$ cat config.mk
export PLATFORM = asap7
export DESIGN_NAME = video_vram_port
export DESIGN_NICKNAME = d
export VERILOG_FILES = /design/src/rtl/video_vram_pkg.sv /design/src/rtl/video_scroll_regs.sv /design/src/rtl/video_vram_port.sv
export SDC_FILE = /design/constraint.sdc
export NUM_CORES = 1
export LEC_CHECK = 0
export BUFFER_PORTS_ARGS = -buffer_cell BUFx2_ASAP7_75t_R
export CAP_MARGIN = 0
export CORE_ASPECT_RATIO = 0.7
export CORE_UTILIZATION = 50
export CORNER = BC
export DETAILED_ROUTE_END_ITERATION = 12
export PLACE_DENSITY = 0.76
export SLEW_MARGIN = 20
export SYNTH_ARGS = -nofsm -noshare
export SYNTH_HDL_FRONTEND = slang
export SYNTH_SLANG_ARGS = --single-unit
$ cat constraint.sdc
# times in ps, capacitances in fF
create_clock -name I_clock -period 470 [get_ports I_clock]
set_input_delay 70.5 -clock I_clock [delete_from_list [all_inputs] [get_ports I_clock]]
set_output_delay 70.5 -clock I_clock [all_outputs]
set_load 2 [all_outputs]
$ cat src/rtl/video_vram_pkg.sv
// Shared types and constants for the PPU host-side VRAM/palette access engine.
// Palette-index mirroring is shared here so every user agrees on the backdrop aliases.
package video_vram_pkg;

    typedef logic [1:0] state_t;

    localparam state_t ST_IDLE    = 2'd0;
    localparam state_t ST_WAIT    = 2'd1;
    localparam state_t ST_ACCESS  = 2'd2;
    localparam state_t ST_CAPTURE = 2'd3;

    typedef enum logic {
        KIND_WR = 1'b0,
        KIND_RD = 1'b1
    } kind_t;

    localparam logic [5:0]  PAL_PAGE       = 6'h3F;
    localparam logic [13:0] NT_MIRROR_MASK = 14'h2FFF;
    localparam logic [14:0] INC_ACROSS     = 15'd1;
    localparam logic [14:0] INC_DOWN       = 15'd32;

    // Sprite backdrop entries 10/14/18/1C alias the background backdrops 00/04/08/0C.
    function automatic logic [4:0] pal_mirror(input logic [4:0] idx);
        pal_mirror = (idx[1:0] == 2'b00) ? {1'b0, idx[3:0]} : idx;
    endfunction

endpackage

$ cat src/rtl/video_scroll_regs.sv
// Loopy-style scroll state: temporary address t, current address v, fine-x and the shared write toggle.
// Writes are applied in order within one cycle, so a PPUSTATUS read clears the toggle before a coincident write sees it.
module video_scroll_regs
    import video_vram_pkg::*;
(
    input  logic        clk,
    input  logic        rst_n,
    input  logic [7:0]  data,
    input  logic        wr_ctrl,
    input  logic        wr_scrl,
    input  logic        wr_addr,
    input  logic        rd_stat,
    input  logic        inc,
    output logic [13:0] v,
    output logic [14:0] t,
    output logic [2:0]  fine_x
);

    logic [14:0] t_q, t_d;
    logic [14:0] v_q, v_d;
    logic [2:0]  fx_q, fx_d;
    logic        w_q, w_d, w_eff;
    logic        inc32_q, inc32_d;

    always_comb begin
        t_d     = t_q;
        v_d     = v_q;
        fx_d    = fx_q;
        inc32_d = inc32_q;
        w_eff   = w_q & ~rd_stat;
        w_d     = w_eff;

        if (inc) begin
            v_d = v_q + (inc32_q ? INC_DOWN : INC_ACROSS);
        end

        if (wr_ctrl) begin
            t_d[11:10] = data[1:0];
            inc32_d    = data[2];
        end

        if (wr_scrl) begin
            if (!w_eff) begin
                t_d[4:0] = data[7:3];
                fx_d     = data[2:0];
                w_d      = 1'b1;
            end else begin
                t_d[14:12] = data[2:0];
                t_d[9:5]   = data[7:3];
                w_d        = 1'b0;
            end
        end else if (wr_addr) begin
            if (!w_eff) begin
                t_d[13:8] = data[5:0];
                t_d[14]   = 1'b0;
                w_d       = 1'b1;
            end else begin
                // A completed address load wins over a coincident increment.
                t_d[7:0] = data;
                v_d      = t_d;
                w_d      = 1'b0;
            end
        end
    end

    always_ff @(posedge clk or negedge rst_n) begin
        if (!rst_n) begin
            t_q     <= '0;
            v_q     <= '0;
            fx_q    <= '0;
            w_q     <= 1'b0;
            inc32_q <= 1'b0;
        end else begin
            t_q     <= t_d;
            v_q     <= v_d;
            fx_q    <= fx_d;
            w_q     <= w_d;
            inc32_q <= inc32_d;
        end
    end

    assign v      = v_q[13:0];
    assign t      = t_q;
    assign fine_x = fx_q;

endmodule

$ cat src/rtl/video_vram_port.sv
// Host PPUDATA access engine: buffered reads, auto-increment, palette writes and
// arbitration of host cycles onto the VRAM bus whenever the renderer leaves it free.
module video_vram_port
    import video_vram_pkg::*;
#(
    parameter int P_addr_width = 14,
    parameter int P_pal_width  = 6
) (
    input  logic                    I_clock,
    input  logic                    I_reset,
    input  logic [7:0]              I_host_data,
    input  logic                    I_wr_ctrl,
    input  logic                    I_wr_scrl,
    input  logic                    I_wr_addr,
    input  logic                    I_wr_data,
    input  logic                    I_rd_data,
    input  logic                    I_rd_stat,
    input  logic                    I_vid_free,
    output logic [P_addr_width-1:0] O_vid_addr,
    output logic                    O_vid_wren,
    input  logic [7:0]              I_vid_data,
    output logic [7:0]              O_vid_data,
    output logic [4:0]              O_pal_addr,
    output logic                    O_pal_wren,
    output logic [P_pal_width-1:0]  O_pal_data,
    input  logic [P_pal_width-1:0]  I_pal_data,
    output logic [7:0]              O_host_data,
    output logic [14:0]             O_scroll_t,
    output logic [2:0]              O_fine_x,
    output logic                    O_busy,
    output logic                    O_overrun
);

    state_t                  state;
    kind_t                   kind;
    logic [13:0]             v;
    logic [13:0]             access_addr;
    logic [13:0]             addr_hold;
    logic [7:0]              wr_hold;
    logic [7:0]              rd_buf;
    logic [7:0]              host_q;
    logic                    pal_wren_q;
    logic [P_pal_width-1:0]  pal_data_q;
    logic [4:0]              pal_addr_q;
    logic                    overrun_q;
    logic                    pal_region;
    logic                    busy;
    logic                    inc;

    assign pal_region = (v[13:8] == PAL_PAGE);
    assign busy       = (state != ST_IDLE);

    // Palette-page reads still fetch the nametable byte underneath into the read buffer.
    assign access_addr = (kind == KIND_RD && pal_region) ? (v & NT_MIRROR_MASK) : v;

    assign inc = (state == ST_ACCESS && kind == KIND_WR)
               || (state == ST_CAPTURE)
               || (state == ST_IDLE && I_wr_data && pal_region);

    video_scroll_regs u_scroll (
        .clk     (I_clock),
        .rst_n   (I_reset),
        .data    (I_host_data),
        .wr_ctrl (I_wr_ctrl),
        .wr_scrl (I_wr_scrl),
        .wr_addr (I_wr_addr),
        .rd_stat (I_rd_stat),
        .inc     (inc),
        .v       (v),
        .t       (O_scroll_t),
        .fine_x  (O_fine_x)
    );

    always_ff @(posedge I_clock or negedge I_reset) begin
        if (!I_reset) begin
            state      <= ST_IDLE;
            kind       <= KIND_WR;
            addr_hold  <= '0;
            wr_hold    <= '0;
            rd_buf     <= '0;
            host_q     <= '0;
            pal_wren_q <= 1'b0;
            pal_data_q <= '0;
            pal_addr_q <= '0;
            overrun_q  <= 1'b0;
        end else begin
            pal_wren_q <= 1'b0;
            overrun_q  <= busy & (I_wr_data | I_rd_data);
            case (state)
                ST_IDLE: begin
                    if (I_wr_data) begin
                        if (pal_region) begin
                            // v advances on this edge, so the write address is latched separately.
                            pal_wren_q <= 1'b1;
                            pal_data_q <= I_host_data[P_pal_width-1:0];
                            pal_addr_q <= pal_mirror(v[4:0]);
                        end else begin
                            wr_hold <= I_host_data;
                            kind    <= KIND_WR;
                            state   <= ST_WAIT;
                        end
                    end else if (I_rd_data) begin
                        host_q <= pal_region ? 8'(I_pal_data) : rd_buf;
                        kind   <= KIND_RD;
                        state  <= ST_WAIT;
                    end
                end
                ST_WAIT: begin
                    if (I_vid_free) begin
                        state <= ST_ACCESS;
                    end
                end
                ST_ACCESS: begin
                    addr_hold <= access_addr;
                    state     <= (kind == KIND_RD) ? ST_CAPTURE : ST_IDLE;
                end
                ST_CAPTURE: begin
                    rd_buf <= I_vid_data;
                    state  <= ST_IDLE;
                end
                default: state <= ST_IDLE;
            endcase
        end
    end

    assign O_vid_addr  = P_addr_width'((state == ST_ACCESS) ? access_addr : addr_hold);
    assign O_vid_wren  = (state == ST_ACCESS) && (kind == KIND_WR);
    assign O_vid_data  = wr_hold;
    assign O_pal_addr  = pal_wren_q ? pal_addr_q : pal_mirror(v[4:0]);
    assign O_pal_wren  = pal_wren_q;
    assign O_pal_data  = pal_data_q;
    assign O_host_data = host_q;
    assign O_busy      = busy;
    assign O_overrun   = overrun_q;

endmodule

==> results of run 1 <==
flip-flops by register name, indices dropped and copies added, names as in the netlist:
signal / cells
O_host_data: 8
O_vid_data: 8
O_overrun: 1
rd_buf: 8
u_scroll.v_q: 14
O_pal_wren: 1
pal_addr_q: 5
O_pal_data: 6
u_scroll.inc32_q: 1
u_scroll.fine_x: 3
u_scroll.t: 15
u_scroll.w_q: 1
state: 2
addr_hold: 14
kind: 1
power by group:
part           switching [mW]  leakage [nW]  internal, mW
Sequential              0.104          10.2         0.405
Combinational           0.253          25.6         0.251
Clock                  0.0972          1.40        0.0818
Total                   0.454          37.2         0.738
how the worst max path moves through the flow:
stage,to,slack (ps)
after CTS,O_vid_addr[0],121
after detailed placement,O_vid_addr[0],176
after global routing,O_vid_addr[0],108
after global placement,O_vid_addr[0],183
after floorplan,u_scroll.v_q[10]$_DFF_PN0_,240
final,O_vid_addr[0],120
metal layers:
layer / routed length [um] / share of wire / vias up
M6: 0 / 0 / 0
M3: 608 / 0.46 / 312
M5: 48 / 0.037 / 0
M2: 504 / 0.38 / 2577
M1: - / - / 1729
M7: 0 / 0 / -
M4: 153 / 0.12 / 61
worst max-delay path: stages, from the launching register on:
cell,delay [ps]
DFFASRHQNx1,64
INVx1,40
NAND2x1,76
OA21x2,32
BUFx2,16
placed cells by master (no fill, tap or decap), drive strengths merged:
cell       synthesis  routed
BUF               26     108
DFFASRHQN         88      88
TIEHI              1      88
INV               60      64
AO21              57      57
AND2              26      26
NOR2              26      26
AND3              25      25
OA21              23      23
AOI21             23      23
NAND2             22      22
OR3               19      19
OA211             11      11
OAI21              9       9
OR2                6       6
XOR2               6       6
AO221              5       5
OR4                4       4
OR5                2       2
AO31               2       2
AO22               2       2
XNOR2              2       2
NAND3              1       1
AND4               1       1
OAI22              1       1
FA                 1       1
layout make-up:
type / count / area, sq um
Timing Repair Buffer: 96 / 7.509
Clock buffer: 12 / 1.458
Inverter: 60 / 2.624
Tie cell: 88 / 3.849
Tap cell: 70 / 2.041
Clock inverter: 4 / 0.3062
Fill cell: 694 / 50.10
Multi-Input combinational cell: 274 / 27.35
Sequential cell: 88 / 33.36
cell families after synthesis:
group                      count (synthesis)  synth area share
AOI/OAI and AO/OA                        133            0.2136
and+or+nand+nor                          132            0.1819
DFF                                       88            0.5100
buffers and inverters                     86           0.07111
xor gates and xnor gates                   8           0.01962
adders and majority gates                  1          0.003121
other                                      1         0.0006687
metrics by stage:
stage          total power, mW  cell area [sq um]  hold WS (ps)  instances  setup slack (ps)
5_1_grt                  1.234              78.50         9.261        692             108.1
6_report                 1.192              78.50         12.59        692             120.1
4_1_cts                  1.198              77.86         31.28        690             121.3
2_1_floorplan           0.8867              69.21         36.88        536             240.1
3_5_place_dp             1.021              76.09         37.28        674             176.0
3_3_place_gp             1.013              76.09         37.64        674             182.7
synthesized netlist by cell type, types with 11 or more instances:
library cell	count	area (sq um)
NOR2x1	24	2.100
OA211x2	11	1.283
AOI21x1	23	2.683
AO21x1	56	4.899
AND2x2	26	2.274
INVx1	60	2.624
AND3x1	25	2.187
DFFASRHQNx1	88	33.36
OR3x1	17	1.487
NAND2x1	22	1.925
BUFx2	21	1.531
OA21x2	23	2.347
==> metrics.md, run 1 <==
| Metric | Value |
|---|---|
| Crit share post-route | 0.7445 |
| Synth Flop Type | DFFASRHQNx1 |
| Routed Antenna Nets | 0 |
| Register area share after synthesis | 0.5100 |
| Die H | 11.57 um |
| Max VDD drop | 0.003875 V |
| Asr flop ratio synth | 1.000 |
| Crit. End Element | output port |
| M2 usage | 0.2168 |
| Tot GR Track Use | 0.08933 |
| Gr ovfl total | 0 |
| Hold/Removal Path Class | input port to async pin |
| Max-cap violation count | 0 |
| GR Util M3 | 0.1655 |
| # resized after CTS | 0 |
| Max Root-Sink Buffers | 2 |
| Post-Syn Area | 65.41 sq um |
| Starting Density | 0.5086 |
| Routed vias | 4679 |
| RSZ-0062 raised after global routing | no |
| Postcts setup bufs | 0 |
| Yosys warns | 1 |
| Die area | 181.3 sq um |
| CTS H-tree depth | 3 |
| Critical path startpoint | state[1]$_DFFE_PN0P_ |
| Buffers on Ports | 93 |
| Core ar. | 128.6 sq um |
| TritonCTS clock tree | built |
| Routed len/inst | 1.899 um |
| Setup-failing EPs final | 0 |
| Outcome | completed |
| M4 usage | 0.03498 |
| Nets | 649 |
| Avg Inst Size Synth | 0.1457 sq um |
| First drt pass iteration count | 4 |
| Critical R2R Capture | u_scroll.v_q[10]$_DFF_PN0_ |
| P&R area growth vs syn | 20.02% |
| Register bit total from synthesis | 88 |
| Drt drc | 0 |
| Crit start category | flip-flop |
| Starting DRT DRC Count | 130 |
| Final Wtd Congestion | 0.5559 |
| Share of cells above drive strength 1 | 0.3103 |
| Maximum clock rate | 2858 MHz |
| Slew headroom | 0.5904 |
| Root Buffer Master | BUFx4 |
| Flop2flop setup slack | 204 ps |
| Post-synthesis cell type count | 31 |
| Placement row count | 35 |
| Vias in the first global route | 4291 |
| Clock slew at reported path FFs | 21 ps |
| Gr busiest metal | M2 |
| Worst-margin pin slew | 131.1 ps |
| Later-pin clock latency in the skew report | 49 ps |
| Final hold vios | 0 |
| Final Slew Violations | 0 |
| P per Cell Area | 15190 mW/mm^2 |
| Mapped Cells | 449 |
| Largest net degree at the start of global routing | 68 |
| Reg2reg start | state[0]$_DFFE_PN0P_ |
| CP Data Required Time | 400 ps |
| # IOs | 94 |
| Crit Path Class | flip-flop to output port |
| Leak | 37.21 nW |
| CTS Sinks | 88 |
| Final wirelength | 1.314 mm |
| TritonCTS Buffers | 9 |
| Hold buffers post-CTS | 0 |
| Fin util | 0.6104 |
| # diodes | 0 |
| CP max FO | 17 |
| Die X-Extent | 15.67 um |
| R2R depth | 5 |
| First-pass GRT wire length | 2.102 mm |
| Setup Skew | 4.162 ps |
| Vias per inst | 6.762 |
| Crit path arrival time | 279 ps |
| Sum of negative setup slack | 0 ps |
| Detailed placer's ending HPWL | 955 um |
| Fin crit period | 349.9 ps |
(Power assumes the default switching activity.)
==> inputs of run 2 (changes only) <==
--- a/config.mk
+++ b/config.mk
@@ -5,6 +5,7 @@
 export SDC_FILE = /design/constraint.sdc
 export NUM_CORES = 1
 export LEC_CHECK = 0
+export ABC_AREA = 1
 export BUFFER_PORTS_ARGS = -buffer_cell BUFx2_ASAP7_75t_R
 export CAP_MARGIN = 0
 export CORE_ASPECT_RATIO = 0.7
==> constraint.sdc (replaced) <==
# times in ps, capacitances in fF
create_clock -name I_clock -period 340 [get_ports I_clock]
set_input_delay 51 -clock I_clock [delete_from_list [all_inputs] [get_ports I_clock]]
set_output_delay 51 -clock I_clock [all_outputs]
set_load 2 [all_outputs]
==> run 2 against run 1 <==
Compared with the run above: non-clock buffer count did not move; synthesized area fell by 0.91%; register-to-register slack got worse by 130 ps; sequential power rose by 29%; clock skew fell by 0.85 ps; sequential cell count did not move.
==> metrics.md, run 2 <==
| Metric | Value |
|---|---|
| Outcome | completed |
| Placement row count | 34 (-2.9%) |
| Hold/Removal Path Class | input port to async pin |
| Share of cells above drive strength 1 | 0.2343 (-0.07601) |
| Top cells by count, synth | DFFASRHQNx1, AO21x1, NOR2x1, INVx1, NAND2x1 |
| Crit. End Element | output port |
| Crit start category | flip-flop |
| Overall power | 1.696 mW (+42%) |
| Cell family with most CP delay | flip-flops |
| CTS H-tree depth | 3 (unchanged) |
| Final wirelength | 1.264 mm (-3.8%) |
| Worst-margin pin slew | 221.2 ps (+90.15 ps) |
| CP Data Required Time | 289 ps (-111 ps) |
| Postcts setup bufs | 0 (unchanged) |
| Area contributors post-synth | DFFASRHQNx1, AO21x1, NOR2x1, INVx1, AO22x1 |
| First-pass GRT wire length | 2.036 mm (-3.1%) |
| CP cell instances | INVx1 -> NOR2x1 -> BUFx3 -> OA211x2 -> AO21x1 -> BUFx2 |
| CTS Sinks | 88 (unchanged) |
| M4 WL | 178 um (+16%) |
| Seq pwr share | 0.389 (-0.038) |
| Largest family of logic cells by synthesized area | compound AO/OA/AOI/OAI gates |
| Synth Flop Type | DFFASRHQNx1 |
| Leak | 34.90 nW (-6.2%) |
| Wire length on M2 | 480 um (-4.8%) |
| Critical Path Max Stage Delay | 67 ps (-9 ps) |
| Slew headroom | 0.3086 (-0.2817) |
| Max VDD drop | 0.005384 V (+39%) |
| Final Wtd Congestion | 0.5550 (-0.16%) |
| First drt pass iteration count | 4 (unchanged) |
| Buffers on Ports | 93 (unchanged) |
| Fin crit period | 300.7 ps |
| TritonCTS Buffers | 9 (unchanged) |
| Gr ovfl total | 0 (unchanged) |
| Yosys warns | 1 (unchanged) |
| TritonCTS clock tree | built |
| Clk pwr share | 0.173 (+0.023) |
| Seq. cell area | 33.36 sq um (unchanged) |
| Count leader, synth | DFFASRHQNx1 |
| Maximum clock rate | 3326 MHz |
| Mapped Cells | 450 (+0.22%) |
| Post-synthesis adder-cell area fraction | 0.003150 (+0.00002879) |
| Starting DRT DRC Count | 60 (-54%) |
| Setup-failing EPs final | 0 (unchanged) |
| Post-Syn Area | 64.81 sq um (-0.91%) |
| P&R area growth vs syn | 21.76% |
| Fillers | 683 (-1.6%) |
| XOR/XNOR Fraction of Synth Area | 0.01237 (-0.007243) |
| Post-synthesis simple-gate area fraction | 0.1910 (+0.009102) |
| Core ar. | 124.4 sq um (-3.2%) |
| Die H | 11.53 um (-0.38%) |
| Sum of negative setup slack | 0 ps (unchanged) |
| Final hold vios | 0 (unchanged) |
| Internal | 1.048 mW (+42%) |
| # IOs | 94 (unchanged) |
| # diodes | 0 (unchanged) |
| Max-cap violation count | 0 (unchanged) |
| Area of the multi-input gates | 26.80 sq um (-2.0%) |
| Drt drc | 0 (unchanged) |
| Most common cell after layout, fill and taps aside | BUFx2 |
| M3 routed WL | 561 um (-7.7%) |
| Post-synth top area share | 0.5147 (+0.004704) |
| Max reg flops | 15 (unchanged) |
| Crit path arrival time | 250 ps (-30 ps) |
| Fin util | 0.6342 (+0.02374) |
| Logic gate share of total power | 0.438 (+0.015) |
| Avg Inst Size Synth | 0.1440 sq um (-1.1%) |
| Routed len/inst | 1.795 um (-5.4%) |
| Sw Ratio | 0.3820 (+0.001000) |
| Crit share post-route | 0.8844 |
| Clock slew at reported path FFs | 20 ps (about the same) |
| Slowest CP cell | DFFASRHQNx1 |
| RSZ-0062 raised after global routing | no |
| Later-pin clock latency in the skew report | 49 ps (about the same) |
| Die area | 179.9 sq um (-0.78%) |
| CP max FO | 22 (+5) |
| Post-synthesis compound-gate area fraction | 0.2070 (-0.006579) |
| Asr flop ratio synth | 1.000 (unchanged) |
| Setup Skew | 3.316 ps (-0.8463 ps) |
| Root Buffer Master | BUFx4 |
| Post-synthesis cell type count | 34 (+9.7%) |
| Max Root-Sink Buffers | 2 (unchanged) |
| Die X-Extent | 15.61 um (-0.40%) |
| Register bit total from synthesis | 88 (unchanged) |
| Crit Path Class | flip-flop to output port |
| Nets | 663 (+2.2%) |
| Final Slew Violations | 0 (unchanged) |
| Hold buffers post-CTS | 0 (unchanged) |
| P per Cell Area | 21490 mW/mm^2 (+41%) |
| Vias in the first global route | 4291 (unchanged) |
| Vias per inst | 6.403 (-5.3%) |
| Worst Path Buf+Inv | 3 (+1) |
| Starting Density | 0.5209 (+0.01224) |
| Tot GR Track Use | 0.08632 (-0.003006) |
| Register area share after synthesis | 0.5147 (+0.004704) |
| Detailed placer's ending HPWL | 954.2 um (about the same) |
| Routed vias | 4508 (-3.7%) |
| Routed Antenna Nets | 0 (unchanged) |
| # resized after CTS | 0 (unchanged) |
| Leading area contributor after synthesis | DFFASRHQNx1 |
| Psw | 647.8 uW (+43%) |
| Highest-count cells in the layout ignoring fill and taps | BUFx2, DFFASRHQNx1, TIEHIx1 |
| Largest net degree at the start of global routing | 89 (+31%) |
## run 2: logic make-up (layout without fill, tap and decap cells)
group                      Yosys count  in the layout
DFF                                 88             88
AOI/OAI and AO/OA                  132            132
adders and majority gates            1              1
other                                1             88
buffers and inverters               94            193
xor gates and xnor gates             5              5
and+or+nand+nor                    129            129
## run 2: stage by stage
step | cell area [sq um] | worst slack, ps | hold WS, ps | std cells
floorplan | 68.61 | 94.29 | 34.10 | 537
global placement | 76.71 | 85.90 | 38.69 | 688
detailed placement | 76.71 | 78.43 | 38.93 | 688
CTS | 78.91 | 38.07 | 12.24 | 704
global route | 78.91 | 30.91 | 10.62 | 704
finish | 78.91 | 39.31 | 12.36 | 704
## run 2: final cells by class
| type | instances | area share |
|---|---|---|
| inverters | 81 | 0.04582 |
| tie cells | 88 | 0.04878 |
| repair buffers | 96 | 0.08999 |
| multi-input cells | 267 | 0.3396 |
| flip-flops and latches | 88 | 0.4228 |
| clock inverters | 2 | 0.002217 |
| well taps | 68 | 0.02513 |
| clock buffers | 14 | 0.02568 |
## run 2: final timing paths
check / from / endpoint / slack, ps / depth (start not counted)
worst max-delay path: state[0]$_DFFE_PN0P_ / O_vid_addr[12] / 39 / 6
worst min-delay path: I_reset / rd_buf[6]$_DFFE_PN0P_ / 12 / 2
worst max register to register: u_scroll.inc32_q$_DFFE_PN0P_ / u_scroll.v_q[10]$_DFF_PN0_ / 74 / 8
worst min register to register: u_scroll.t[8]$_DFFE_PN0P_ / u_scroll.v_q[8]$_DFF_PN0_ / 38 / 1
max in group asynchronous: I_reset / O_host_data[0]$_DFFE_PN0P_ / 255 / 2
min in group I_clock: I_vid_data[0] / rd_buf[0]$_DFFE_PN0P_ / 13 / 2
## run 2: worst register-to-register path, stage by stage (launching register included)
cell and delay [ps]:
DFFASRHQNx1 55, INVx1 25, NOR2x1 20, AND4x1 22, FAx1 37, INVx1 23
NAND3x1 28, XOR2x2 30, AO21x1 13
## run 2: layer usage
layer	up-vias	part of all wire	global-route usage
M1	1714	-	-
M2	2418	0.38	0.2110
M3	317	0.44	0.1555
M4	59	0.14	0.03801
M5	0	0.034	0.02395
M6	0	0	0
M7	-	0	0
## run 2: power by group through the flow
stage | clock, mW | sequential (mW) | combinational [mW]
2_1_floorplan | 0 | 0.646 | 0.573
3_3_place_gp | 0 | 0.667 | 0.737
3_5_place_dp | 0 | 0.670 | 0.744
4_1_cts | 0.296 | 0.660 | 0.746
5_1_grt | 0.307 | 0.667 | 0.777
6_report | 0.294 | 0.659 | 0.743
==> inputs of run 3 (changes only) <==
--- a/config.mk
+++ b/config.mk
@@ -9,10 +9,10 @@
 export BUFFER_PORTS_ARGS = -buffer_cell BUFx2_ASAP7_75t_R
 export CAP_MARGIN = 0
 export CORE_ASPECT_RATIO = 0.7
-export CORE_UTILIZATION = 50
+export CORE_UTILIZATION = 45
 export CORNER = BC
 export DETAILED_ROUTE_END_ITERATION = 12
-export PLACE_DENSITY = 0.76
+export PLACE_DENSITY = 0.7
 export SLEW_MARGIN = 20
 export SYNTH_ARGS = -nofsm -noshare
 export SYNTH_HDL_FRONTEND = slang
==> run 3 against run 2 <==
Compared with the run above: design area down 0.61%; worst setup slack improved by 1.0 ps; non-clock buffer count unchanged; global-route usage shrank 0.42 points; critical path depth unchanged.
==> metrics.md, run 3 (synthesized netlist as in run 2, its figures left out) <==
| Metric | Value |
|---|---|
| Clock slew at reported path FFs | 19 ps (about the same) |
| Starting DRT DRC Count | 126 (+110%) |
| Later-pin clock latency in the skew report | 48 ps (about the same) |
| Crit. End Element | output port |
| Root Buffer Master | BUFx4 |
| Detailed placer's ending HPWL | 969.8 um (+1.6%) |
| Tot GR Track Use | 0.08211 (-0.004213) |
| Nets | 663 (unchanged) |
| CP max FO | 22 (unchanged) |
| # resized after CTS | 0 (unchanged) |
| # IOs | 94 (unchanged) |
| Routed len/inst | 1.838 um (+2.3%) |
| Critical R2R Capture | u_scroll.v_q[10]$_DFF_PN0_ |
| Most common cell after layout, fill and taps aside | BUFx2 |
| Seq. cell area | 33.36 sq um (unchanged) |
| Highest-count cells in the layout ignoring fill and taps | BUFx2, DFFASRHQNx1, TIEHIx1 |
| Die H | 12.04 um (+4.5%) |
| Crit start category | flip-flop |
| Max VDD drop | 0.004874 V (-9.5%) |
| CP Data Required Time | 289 ps (about the same) |
| Vias per inst | 6.462 (+0.91%) |
| TritonCTS Buffers | 9 (unchanged) |
| Leak | 34.22 nW (-1.9%) |
| Maximum clock rate | 3337 MHz (+0.34%) |
| Postcts setup bufs | 0 (unchanged) |
| Largest net degree at the start of global routing | 62 (-30%) |
| Placed Area | 76.82 sq um (+0.15%) |
| RSZ-0062 raised after global routing | no |
| Buffers on Ports | 93 (unchanged) |
| Sum of negative setup slack | 0 ps (unchanged) |
| Die area | 196.8 sq um (+9.4%) |
| CTS H-tree depth | 3 (unchanged) |
| Vias in the first global route | 4328 (+0.86%) |
| Setup Skew | 3.363 ps (+0.04701 ps) |
| Area of the multi-input gates | 26.80 sq um (unchanged) |
| First-pass GRT wire length | 2.105 mm (+3.4%) |
| Die X-Extent | 16.34 um (+4.7%) |
| Worst Hold End | O_host_data[2]$_DFFE_PN0P_ |
| Final instance area | 78.43 sq um (-0.61%) |
| Worst-margin pin slew | 103.7 ps (-117.6 ps) |
| Max Root-Sink Buffers | 2 (unchanged) |
| Reg2reg start | u_scroll.inc32_q$_DFFE_PN0P_ |
| Hold/Removal Path Class | input port to flip-flop |
| Gr ovfl total | 0 (unchanged) |
| Routed Antenna Nets | 0 (unchanged) |
| # diodes | 0 (unchanged) |
| Worst hold path depth | 3 |
| Setup ws final | 40.32 ps (+1.010 ps) |
| P per Cell Area | 20830 mW/mm^2 (-3.1%) |
| Drt drc | 0 (unchanged) |
| Placement row count | 36 (+5.9%) |
| P&R area growth vs syn | 21.01% |
| R2R depth | 8 (unchanged) |
| Overall power | 1.633 mW (-3.7%) |
| TritonCTS clock tree | built |
| Placed cells | 692 (+0.58%) |
| Share of cells above drive strength 1 | 0.2343 (unchanged) |
| Final hold vios | 0 (unchanged) |
| Fin crit period | 299.7 ps (-1.010 ps) |
| Hold buffers post-CTS | 0 (unchanged) |
| Final Wtd Congestion | 0.5563 (+0.23%) |
| Setup WS pre-CTS | 78.41 ps (-0.01880 ps) |
| Final wirelength | 1.301 mm (+2.9%) |
| Flop2flop setup slack | 75 ps (about the same) |
| Max reg flops | 15 (unchanged) |
| Starting Density | 0.4659 (-0.05492) |
| First drt pass iteration count | 4 (unchanged) |
| Final Slew Violations | 0 (unchanged) |
| Crit path arrival time | 249 ps (about the same) |
| Fillers | 731 (+7.0%) |
| CTS Sinks | 88 (unchanged) |
| Max-cap violation count | 0 (unchanged) |
| Crit Path Class | flip-flop to output port |
| Routed vias | 4575 (+1.5%) |
| Core ar. | 139.1 sq um (+12%) |
| Crit share post-route | 0.8814 (-0.002971) |
| Setup-failing EPs final | 0 (unchanged) |
| Hold path start | I_pal_data[2] |
| Filler-free cell count of the finished design | 708 (+0.57%) |
| Outcome | completed |
| Slew headroom | 0.6760 (+0.3674) |
==> run 3: cell types whose count changed in the layout (fill, tap and decap cells not counted) <==
cell / delta
BUFx12: -3
BUFx2: +4
BUFx8: -1
INVx4: +1
INVx5: -1
==> run 3: critical path, stage by stage (launching register included) <==
cell and delay [ps]:
DFFASRHQNx1 67, INVx1 19, NOR2x1 9, BUFx3 28, OA211x2 39, AO21x1 19, BUFx2 17
==> run 3: worst max path at each step <==
stage | startpoint | cells past startpoint | to
global placement | u_scroll.inc32_q$_DFFE_PN0P_ | 8 | u_scroll.v_q[10]$_DFF_PN0_
detailed placement | u_scroll.inc32_q$_DFFE_PN0P_ | 8 | u_scroll.v_q[10]$_DFF_PN0_
finish | state[0]$_DFFE_PN0P_ | 6 | O_vid_addr[12]
global route | state[0]$_DFFE_PN0P_ | 6 | O_vid_addr[12]
CTS | state[0]$_DFFE_PN0P_ | 6 | O_vid_addr[12]
floorplan | u_scroll.inc32_q$_DFFE_PN0P_ | 8 | u_scroll.v_q[10]$_DFF_PN0_
==> run 3: metal layers <==
| metal | up-vias | global-route usage | wire length (um) |
|---|---|---|---|
| M6 | 0 | 0 | 0 |
| M7 | - | 0 | 0 |
| M4 | 55 | 0.03320 | 159 |
| M5 | 0 | 0.02151 | 43 |
| M3 | 301 | 0.1417 | 567 |
| M2 | 2505 | 0.2115 | 531 |
| M1 | 1714 | - | - |
==> run 3: area by class of cell <==
cell class	instances	area share
inverter	81	0.04611
clock inverter	2	0.002045
tie	88	0.04908
multi-input combinational	267	0.3417
tap	72	0.02677
timing repair buffer	96	0.09054
sequential	88	0.4254
clock buffer	14	0.01840
==> run 3: power by group <==
| part | switching [mW] | internal (mW) | total, mW | leakage, nW |
|---|---|---|---|---|
| registers | 0.108 | 0.551 | 0.659 | 10.1 |
| clock network | 0.128 | 0.101 | 0.230 | 1.20 |
| logic | 0.408 | 0.337 | 0.745 | 22.9 |
| total | 0.644 | 0.990 | 1.63 | 34.2 |
==> run 3: per-stage QoR <==
step	utilization	hold slack [ps]
6_report	0.5638	13.42
3_5_place_dp	0.5523	39.08
2_1_floorplan	-	34.10
5_1_grt	0.5638	11.33
4_1_cts	0.5638	12.60
3_3_place_gp	0.5523	38.89
